--- src/rtl/alu_seq_unit_if.sv ---
// Decode-side instruction handshake and result handshake for alu_seq_unit.
// master = instruction source / result consumer, slave = the execution unit.
interface alu_seq_unit_if #(
    parameter int WIDTH = 32,
    parameter int NREGS = 32
);
    localparam int AW = $clog2(NREGS);
    localparam int SW = $clog2(WIDTH);

    logic                    in_valid;
    logic                    in_ready;
    logic [3:0]              instr_id;
    logic [AW-1:0]           rs;
    logic [AW-1:0]           rt;
    logic [AW-1:0]           rd;
    logic [15:0]             imm;
    logic [SW-1:0]           shamt;
    logic                    out_valid;
    logic                    out_ready;
    logic signed [WIDTH-1:0] result;
    logic [AW-1:0]           wr_addr;
    logic                    illegal;
    logic                    ovf;

    modport master (
        output in_valid, instr_id, rs, rt, rd, imm, shamt, out_ready,
        input  in_ready, out_valid, result, wr_addr, illegal, ovf
    );

    modport slave (
        input  in_valid, instr_id, rs, rt, rd, imm, shamt, out_ready,
        output in_ready, out_valid, result, wr_addr, illegal, ovf
    );
endinterface

--- src/rtl/alu_seq_unit.sv ---
// Multi-cycle ALU owning the register file and PC; shifts iterate one bit per cycle.
// Optional macro ALU_OVF_TRAP_EN: signed overflow on add/sub/addi suppresses the write and raises ovf.
module alu_seq_unit #(
    parameter int              WIDTH    = 32,
    parameter int              NREGS    = 32,
    parameter int              PC_W     = 32,
    parameter logic [PC_W-1:0] RESET_PC = '0
) (
    input  logic                          clk,
    input  logic                          reset,
    alu_seq_unit_if.slave                 bus,
    output logic [PC_W-1:0]               pc,
    input  logic [$clog2(NREGS)-1:0]      dbg_addr,
    output logic signed [WIDTH-1:0]       dbg_data
);
    localparam int AW = $clog2(NREGS);
    localparam int SW = $clog2(WIDTH);

    localparam logic [3:0] OP_ADD   = 4'd1;
    localparam logic [3:0] OP_SUB   = 4'd2;
    localparam logic [3:0] OP_ADDU  = 4'd3;
    localparam logic [3:0] OP_SUBU  = 4'd4;
    localparam logic [3:0] OP_ADDI  = 4'd5;
    localparam logic [3:0] OP_ADDIU = 4'd6;
    localparam logic [3:0] OP_AND   = 4'd7;
    localparam logic [3:0] OP_OR    = 4'd8;
    localparam logic [3:0] OP_ANDI  = 4'd9;
    localparam logic [3:0] OP_ORI   = 4'd10;
    localparam logic [3:0] OP_SLL   = 4'd11;
    localparam logic [3:0] OP_SRL   = 4'd12;

    typedef enum logic [1:0] {IDLE, EXEC, SHIFT, DONE} state_t;

    state_t                  state_q, state_nx;
    logic [3:0]              instr_p0;
    logic [AW-1:0]           rd_p0;
    logic [15:0]             imm_p0;
    logic [SW-1:0]           shamt_p0;
    logic signed [WIDTH-1:0] op_a_p0, op_b_p0;
    logic signed [WIDTH-1:0] res_p1, res_nx, alu;
    logic [SW-1:0]           cnt_p1;
    logic                    ovf_p1, ovf_nx, ill_p1, ill_nx;
    logic                    commit, wr_en, is_shift;
    logic signed [WIDTH-1:0] regs [NREGS];

    function automatic logic signed [WIDTH-1:0] sext16(input logic [15:0] v);
        return WIDTH'(signed'(v));
    endfunction

    function automatic logic signed [WIDTH-1:0] zext16(input logic [15:0] v);
        return WIDTH'(v);
    endfunction

    function automatic logic signed [WIDTH-1:0] srl1(input logic signed [WIDTH-1:0] v);
        return signed'({1'b0, v[WIDTH-1:1]});
    endfunction

`ifdef ALU_OVF_TRAP_EN
    function automatic logic add_ovf(input logic signed [WIDTH-1:0] a, b, s);
        return (a[WIDTH-1] == b[WIDTH-1]) && (s[WIDTH-1] != a[WIDTH-1]);
    endfunction

    function automatic logic sub_ovf(input logic signed [WIDTH-1:0] a, b, s);
        return (a[WIDTH-1] != b[WIDTH-1]) && (s[WIDTH-1] != a[WIDTH-1]);
    endfunction
`endif

    assign is_shift = (instr_p0 == OP_SLL) || (instr_p0 == OP_SRL);

    always_ff @(posedge clk or posedge reset) begin
        if (reset) state_q <= IDLE;
        else       state_q <= state_nx;
    end

    always_comb begin
        state_nx = state_q;
        res_nx   = res_p1;
        ovf_nx   = ovf_p1;
        ill_nx   = ill_p1;
        commit   = 1'b0;
        alu      = '0;
        case (state_q)
            IDLE: if (bus.in_valid) state_nx = EXEC;
            EXEC: begin
                ill_nx = 1'b0;
                ovf_nx = 1'b0;
                case (instr_p0)
                    OP_ADD, OP_ADDU:   alu = op_a_p0 + op_b_p0;
                    OP_SUB, OP_SUBU:   alu = op_a_p0 - op_b_p0;
                    OP_ADDI, OP_ADDIU: alu = op_a_p0 + sext16(imm_p0);
                    OP_AND:            alu = op_a_p0 & op_b_p0;
                    OP_OR:             alu = op_a_p0 | op_b_p0;
                    OP_ANDI:           alu = op_a_p0 & zext16(imm_p0);
                    OP_ORI:            alu = op_a_p0 | zext16(imm_p0);
                    OP_SLL, OP_SRL:    alu = op_a_p0;
                    default:           ill_nx = 1'b1;
                endcase
`ifdef ALU_OVF_TRAP_EN
                case (instr_p0)
                    OP_ADD:  ovf_nx = add_ovf(op_a_p0, op_b_p0, alu);
                    OP_SUB:  ovf_nx = sub_ovf(op_a_p0, op_b_p0, alu);
                    OP_ADDI: ovf_nx = add_ovf(op_a_p0, sext16(imm_p0), alu);
                    default: ovf_nx = 1'b0;
                endcase
`endif
                res_nx = alu;
                if (is_shift && (shamt_p0 != '0)) begin
                    state_nx = SHIFT;
                end else begin
                    state_nx = DONE;
                    commit   = 1'b1;
                end
            end
            SHIFT: begin
                res_nx = (instr_p0 == OP_SLL) ? (res_p1 <<< 1) : srl1(res_p1);
                // the last single-bit step lands directly in DONE with the final value
                if (cnt_p1 == SW'(1)) begin
                    state_nx = DONE;
                    commit   = 1'b1;
                end
            end
            DONE: if (bus.out_ready) state_nx = IDLE;
            default: state_nx = IDLE;
        endcase
    end

    assign wr_en = commit && !ill_nx && !ovf_nx && (rd_p0 != '0);

    // Stage p0: operand capture at accept; stage p1: result, flags, shift count, writeback
    always_ff @(posedge clk or posedge reset) begin
        if (reset) begin
            instr_p0 <= '0;
            rd_p0    <= '0;
            imm_p0   <= '0;
            shamt_p0 <= '0;
            op_a_p0  <= '0;
            op_b_p0  <= '0;
            res_p1   <= '0;
            cnt_p1   <= '0;
            ovf_p1   <= 1'b0;
            ill_p1   <= 1'b0;
            pc       <= RESET_PC;
            for (int i = 0; i < NREGS; i++) regs[i] <= '0;
        end else begin
            if (state_q == IDLE && bus.in_valid) begin
                instr_p0 <= bus.instr_id;
                rd_p0    <= bus.rd;
                imm_p0   <= bus.imm;
                shamt_p0 <= bus.shamt;
                op_a_p0  <= regs[bus.rs];
                op_b_p0  <= regs[bus.rt];
            end
            if (state_q == EXEC)       cnt_p1 <= shamt_p0;
            else if (state_q == SHIFT) cnt_p1 <= cnt_p1 - SW'(1);
            res_p1 <= res_nx;
            ovf_p1 <= ovf_nx;
            ill_p1 <= ill_nx;
            if (commit) pc <= pc + PC_W'(4);
            if (wr_en)  regs[rd_p0] <= res_nx;
        end
    end

    assign bus.in_ready  = (state_q == IDLE);
    assign bus.out_valid = (state_q == DONE);
    assign bus.result    = res_p1;
    assign bus.wr_addr   = rd_p0;
    assign bus.illegal   = ill_p1;
`ifdef ALU_OVF_TRAP_EN
    assign bus.ovf       = ovf_p1;
`else
    assign bus.ovf       = 1'b0;
`endif
    assign dbg_data      = regs[dbg_addr];
endmodule

--- src/flat_wrapper.sv ---
// flat-port wrapper written by rule: the top's interface ports become plain ports
module alu_seq_unit_flat 
#(
    parameter int              WIDTH    = 32,
    parameter int              NREGS    = 32,
    parameter int              PC_W     = 32,
    parameter logic [PC_W-1:0] RESET_PC = '0
)
  (clk, reset, pc, dbg_addr, dbg_data, bus_in_valid, bus_instr_id, bus_rs, bus_rt, bus_rd, bus_imm, bus_shamt, bus_out_ready, bus_in_ready, bus_out_valid, bus_result, bus_wr_addr, bus_illegal, bus_ovf);
  alu_seq_unit_if #(.WIDTH(WIDTH), .NREGS(NREGS)) bus_i ();
  input  logic clk;
  input  logic reset;
  output logic [PC_W-1:0] pc;
  input  logic [$clog2(NREGS)-1:0] dbg_addr;
  output logic signed [WIDTH-1:0] dbg_data;
  input wire logic [$bits(bus_i.in_valid)-1:0] bus_in_valid;
  input wire logic [$bits(bus_i.instr_id)-1:0] bus_instr_id;
  input wire logic [$bits(bus_i.rs)-1:0] bus_rs;
  input wire logic [$bits(bus_i.rt)-1:0] bus_rt;
  input wire logic [$bits(bus_i.rd)-1:0] bus_rd;
  input wire logic [$bits(bus_i.imm)-1:0] bus_imm;
  input wire logic [$bits(bus_i.shamt)-1:0] bus_shamt;
  input wire logic [$bits(bus_i.out_ready)-1:0] bus_out_ready;
  output wire logic [$bits(bus_i.in_ready)-1:0] bus_in_ready;
  output wire logic [$bits(bus_i.out_valid)-1:0] bus_out_valid;
  output wire logic [$bits(bus_i.result)-1:0] bus_result;
  output wire logic [$bits(bus_i.wr_addr)-1:0] bus_wr_addr;
  output wire logic [$bits(bus_i.illegal)-1:0] bus_illegal;
  output wire logic [$bits(bus_i.ovf)-1:0] bus_ovf;
  assign bus_i.in_valid = bus_in_valid;
  assign bus_i.instr_id = bus_instr_id;
  assign bus_i.rs = bus_rs;
  assign bus_i.rt = bus_rt;
  assign bus_i.rd = bus_rd;
  assign bus_i.imm = bus_imm;
  assign bus_i.shamt = bus_shamt;
  assign bus_i.out_ready = bus_out_ready;
  assign bus_in_ready = bus_i.in_ready;
  assign bus_out_valid = bus_i.out_valid;
  assign bus_result = bus_i.result;
  assign bus_wr_addr = bus_i.wr_addr;
  assign bus_illegal = bus_i.illegal;
  assign bus_ovf = bus_i.ovf;
  alu_seq_unit #(.WIDTH(WIDTH), .NREGS(NREGS), .PC_W(PC_W), .RESET_PC(RESET_PC)) u_core (.clk(clk), .reset(reset), .bus(bus_i), .pc(pc), .dbg_addr(dbg_addr), .dbg_data(dbg_data));
endmodule
--- config.mk ---
export PLATFORM = ihp-sg13g2
export DESIGN_NAME = alu_seq_unit_flat
export DESIGN_NICKNAME = d
export VERILOG_FILES = /design/src/rtl/alu_seq_unit_if.sv /design/src/rtl/alu_seq_unit.sv /design/src/flat_wrapper.sv
export SDC_FILE = /design/constraint.sdc
export NUM_CORES = 2
export LEC_CHECK = 0
export ABC_AREA = 1
export BUFFER_PORTS_ARGS = -buffer_cell sg13g2_buf_2
export CELL_PAD_IN_SITES_DETAIL_PLACEMENT = 1
export CELL_PAD_IN_SITES_GLOBAL_PLACEMENT = 2
export CORE_ASPECT_RATIO = 2
export CORE_MARGIN = 25
export CORE_UTILIZATION = 36
export CTS_BUF_LIST = sg13g2_buf_8
export DETAILED_ROUTE_END_ITERATION = 10
export PLACE_DENSITY = 0.84
export SLEW_MARGIN = 20
export SYNTH_ARGS = -nofsm -noshare
export SYNTH_HDL_FRONTEND = slang
export SYNTH_SLANG_ARGS = --single-unit
export TNS_END_PERCENT = 20
--- constraint.sdc ---
create_clock -name clk -period 42.6 [get_ports clk]
set_input_delay 8.52 -clock clk [delete_from_list [all_inputs] [get_ports clk]]
set_output_delay 8.52 -clock clk [all_outputs]
set_load 0.1 [all_outputs]
### Word level (Yosys, flattened, before mapping)

Index checks and enable logic that the tools add are counted.

* register bits after elaboration: 1191
* input bits: 49
* output and inout port bits: 105
* word-level logic and storage cells: 128

* add/subtract/negate cells: 5
* magnitude comparators: 5
* equal/unequal tests: 19
* mux-type cells: 28
* bitwise operators: 8
* reduce and logical (&&, ||, !) cells: 19

Operator list (count)
* 1024-bit bitwise mux: 1
* 32-bit binary-select mux with 5-bit select: 3
* 32-bit two-way mux: 8
* 32-bit case mux with 8 select lines: 1
* 32-bit demux with 5-bit select: 1
* 32-bit case mux with 2 select lines: 1
* 32-bit by 16-bit adder with 32-bit output: 1
* 32-bit by 3-bit adder with 32-bit output, second input constant: 1
* 32-bit adder: 1
* 32-bit by 17-bit AND with 32-bit output: 1
* 32-bit AND: 1
* 32-bit by 17-bit OR with 32-bit output: 1
* 32-bit OR: 1
* 32-bit subtractor: 1
* 6-bit greater-or-equal comparator, second input constant: 4
* 5-bit NOT with 6-bit output: 4
* 4-bit == test, second input constant: 5
* 4-bit by 3-bit == test with 1-bit output, second input constant: 4
* 12-bit OR reduction: 1
* 5-bit two-way mux: 2
* 5-bit nonzero test: 2
* 4-bit by 2-bit == test with 1-bit output, second input constant: 2
* 2-bit case mux with 4 select lines: 1
* 2-bit OR reduction: 4
* 17 further kinds: 32

### Depth between registers and ports, before layout

* word-level depth: 8
* mapped depth: 56
* gate-level depth less buffers: 53

### Least setup slack after synthesis

Ideal clock, no wire load.

* path type: input-to-output
* start: input dbg_addr[0]
* end: output dbg_data[24]
* arrival time: 10238 ps
* data required time: 34080 ps
* slack: 23842 ps
* stages: 9
* buffers on the path: 5
* cells stage by stage: buf_1 -> inv_1 -> buf_1 -> buf_1 -> buf_1 -> buf_1 -> a221oi_1 -> a221oi_1 -> o21ai_1

* word-level cells in the longest chain between the ends: 4

Ends and longest elaborated chain
* from (decl): line flat_wrapper.sv:14 `input logic [$clog2(NREGS)-1:0] dbg_addr;`
* 5-bit NOT with 6-bit output (not written as such): line alu_seq_unit.sv:173 `assign dbg_data = regs[dbg_addr];`
* 32-bit binary-select mux with 5-bit select: line alu_seq_unit.sv:173
* 32-bit two-way mux (not written as such) (2 in series): line alu_seq_unit.sv:173
* to (decl): line flat_wrapper.sv:15 `output logic signed [WIDTH-1:0] dbg_data;`

No other way between the ends. The select of a mux whose other input is x is not followed.

### Worst setup path after layout

* start: input dbg_addr[0]
* end: output dbg_data[6]

The elaborated chain is that of the path after synthesis.

==> reports/results.ini <==
[status]
outcome=complete, no violations

[grt]
grt_usage_pct=14.3
grt-ovfl-total=0
grt_antenna_before_repair=5
grt_pass1_wl_um=711000
grt_max_degree=9
first_global_vias=77900

[floorplan]
dieArea_um2=446000
fp-row-count=229
start_util_pct=36.2
io_pins=154
die-width_um=485
core_um2=376000
tap_cells=0
die_y_um=920

[clock_tree]
cts_setup_buffers=0
cts_root_buf=buf_8
clk_latency_ps=490
cts_buffers=186
cts_resized=0
clkSinkCount=1157
cts_tree=done
path_clk_slew_ps=30
clock_path_buffers=4
h-tree-depth=5
holdBufCountCts=0

[power]
p_seq_share_pct=51.4
switchingPower_mw=1.40
power_frac_comb_pct=31.7
switching_share_pct=35.0
peakVddDrop_mv=1.10
leakage_nw=14100
clkPwrFrac_pct=16.9
internal_power_mw=2.59
cellPowerDensity_nw_per_um2=28.0
total_power_mw=4.01

[place]
dp.cells=10600
portBuffers=150
placed_cell_area_um2=138000
routabilityCongestion=0.563
hpwl_um=409000

[critical_path]
worstPathBufferInverterCount=8
cp_common_cell=buf_1
startpoint_type=primary input
cpMaxStageDelayCell=nor2_1
crit_type=in2out
path_max_fanout=8
arrival_ps=11680
crit_path_max_incr_delay_ps=400
critPathTopFamily=buffers and inverters
crit_chain=buf_2 > nor2_1 > buf_1 > buf_1 > buf_1 > buf_1 > buf_1 > buf_1 > a221oi_1 > a221oi_1 > nand2b_1 > o21ai_1 > buf_2
worstSetupEndpointType=output pin
cp.required_ps=34080

[timing]
finalSetupTns_ps=0
setup_viol_count_final=0
whs_ps=284
rsz0062_at_grt=no
slew_headroom_pct=65.5
worstMarginPinSlew_ps=864
fin_crit_sh_pct=47.4
drv_fanout=0
min_period_ps=20200
skew_ps=27.4
hold_violations=0
fmax_ghz=0.0495
drv_slew=0

[synth]
ys_seq_elements=1157
syn_area_per_cell_um2=13.4
synth_area_um2=136000
synth_cells=10200
synth_cell_types=36
synth-warning-count=1
yosysSeqAreaShare_pct=41.6

[cells_and_area]
antenna_cells=0
fillers=27600
area_delta_synth_final_pct=5.00
final_cell_mix=o21ai_1 (1911), buf_1 (1520), nand2_1 (1369), a21oi_1 (1306), dfrbpq_1 (1157)
mostFrequentLayoutCell=o21ai_1
num-nets-final=10800
fin_cells=10800
layout-drive-gt1-share_pct=4.96
design_area_um2=143000

[worst_hold_path]
hold_class=reg2reg

[detailed_routing]
vias=84700
drc=0
drt_wl_total_um=513000
drt-pass1-iter-count=6
metal3_length_um=203000
wl_per_cell_um=47.7
drtIter0Drc=8663
viasPerCell=7.87
wirelength_metal2_um=239000
ant_nets=0
dr_wl_metal4_um=68700

[run]
maxCapViolCount=0

[layout make-up]
| cell class | instances | area [um2] | share of cell area [%] |
|---|---|---|---|
| clock buffers | 201 | 4740 | 3.31 |
| clock inverters | 2 | 12.7 | 0.00887 |
| inverters | 1053 | 5800 | 4.05 |
| flip-flops and latches | 1157 | 56700 | 39.6 |
| tie cells | 3 | 21.8 | 0.0152 |
| multi-input cells | 6674 | 63500 | 44.3 |
| repair buffers | 1671 | 12400 | 8.67 |
[Yosys cell counts (all sizes together)]
library cell / number / area share [%]
or2: 2 / 0.013
xor2: 11 / 0.12
tielo: 1 / 0.0053
nor2: 334 / 1.9
and2: 15 / 0.10
a21o: 58 / 0.54
buf: 1278 / 7.6
nand3b: 39 / 0.36
a22oi: 167 / 1.3
nor2b: 28 / 0.19
and3: 19 / 0.18
nand2b: 42 / 0.29
xnor2: 22 / 0.23
nand3: 362 / 2.4
a21oi: 1308 / 8.7
or3: 5 / 0.047
a221oi: 541 / 5.8
nor4: 7 / 0.056
nand2: 1490 / 8.3
inv: 1053 / 4.3
dfrbpq: 1157 / 42
mux2: 189 / 2.5
nor3: 108 / 0.72
nand4: 16 / 0.13
o21ai: 1911 / 13
[worst paths after layout]
kind	slack [ps]	cells past startpoint	start	endpoint
worst max-delay path	22400	13	dbg_addr[0]	dbg_data[6]
worst min-delay path	280	1	u_core.ovf_p1$_DFF_PP0_	u_core.ovf_p1$_DFF_PP0_
worst max register to register	37360	46	u_core.instr_p0[0]$_DFFE_PP0P_	u_core.regs[254]$_DFFE_PP0P_
worst min register to register	280	1	u_core.ovf_p1$_DFF_PP0_	u_core.ovf_p1$_DFF_PP0_
max in group asynchronous	31320	12	reset	u_core.regs[165]$_DFFE_PP0P_
min in group asynchronous	8510	2	reset	u_core.regs[309]$_DFFE_PP0P_
[stage by stage]
step | utilization (%) | setup WS [ps]
5_1_grt | 38.1 | 22250
3_5_place_dp | 36.8 | 22430
6_report | 38.1 | 22400
2_1_floorplan | - | 14510
4_1_cts | 38.1 | 22420
3_3_place_gp | 36.8 | 22430
[power by group through the flow]
stage / Sequential [mW] / Clock, mW / Combinational [mW]
floorplan: 2.14 / 0 / 0.852
global placement: 2.06 / 0 / 1.21
detailed placement: 2.07 / 0 / 1.24
CTS: 2.05 / 0.656 / 1.25
global route: 2.08 / 0.697 / 1.38
finish: 2.06 / 0.678 / 1.27
[state kept, by name, indices dropped and copies added, names as in the netlist, 2 cells and up]
signal              count
u_core.regs           992
u_core.bus.result      32
u_core.op_a_p0         32
u_core.op_b_p0         32
u_core.pc              30
u_core.imm_p0          16
u_core.bus.wr_addr      5
u_core.cnt_p1           5
u_core.shamt_p0         5
u_core.instr_p0         4
u_core.state_q          2
[cell families after synthesis]
group           after synthesis  synth area share, %
other cells                   1              0.00533
xor+xnor                     33                0.351
buf+inv                    2331                 11.8
mux                         189                 2.52
simple gates               2467                 14.6
flops                      1157                 41.6
compound gates             3985                 29.1
[metal layers]
metal / up-vias / part of all wire (%) / GRT usage, %
Metal5: - / 0.34 / 0.0325
Metal4: 180 / 13 / 3.31
Metal2: 41400 / 47 / 35.8
Metal1: 37000 / - / -
Metal3: 6239 / 40 / 20.0
(Power assumes the default switching activity.)
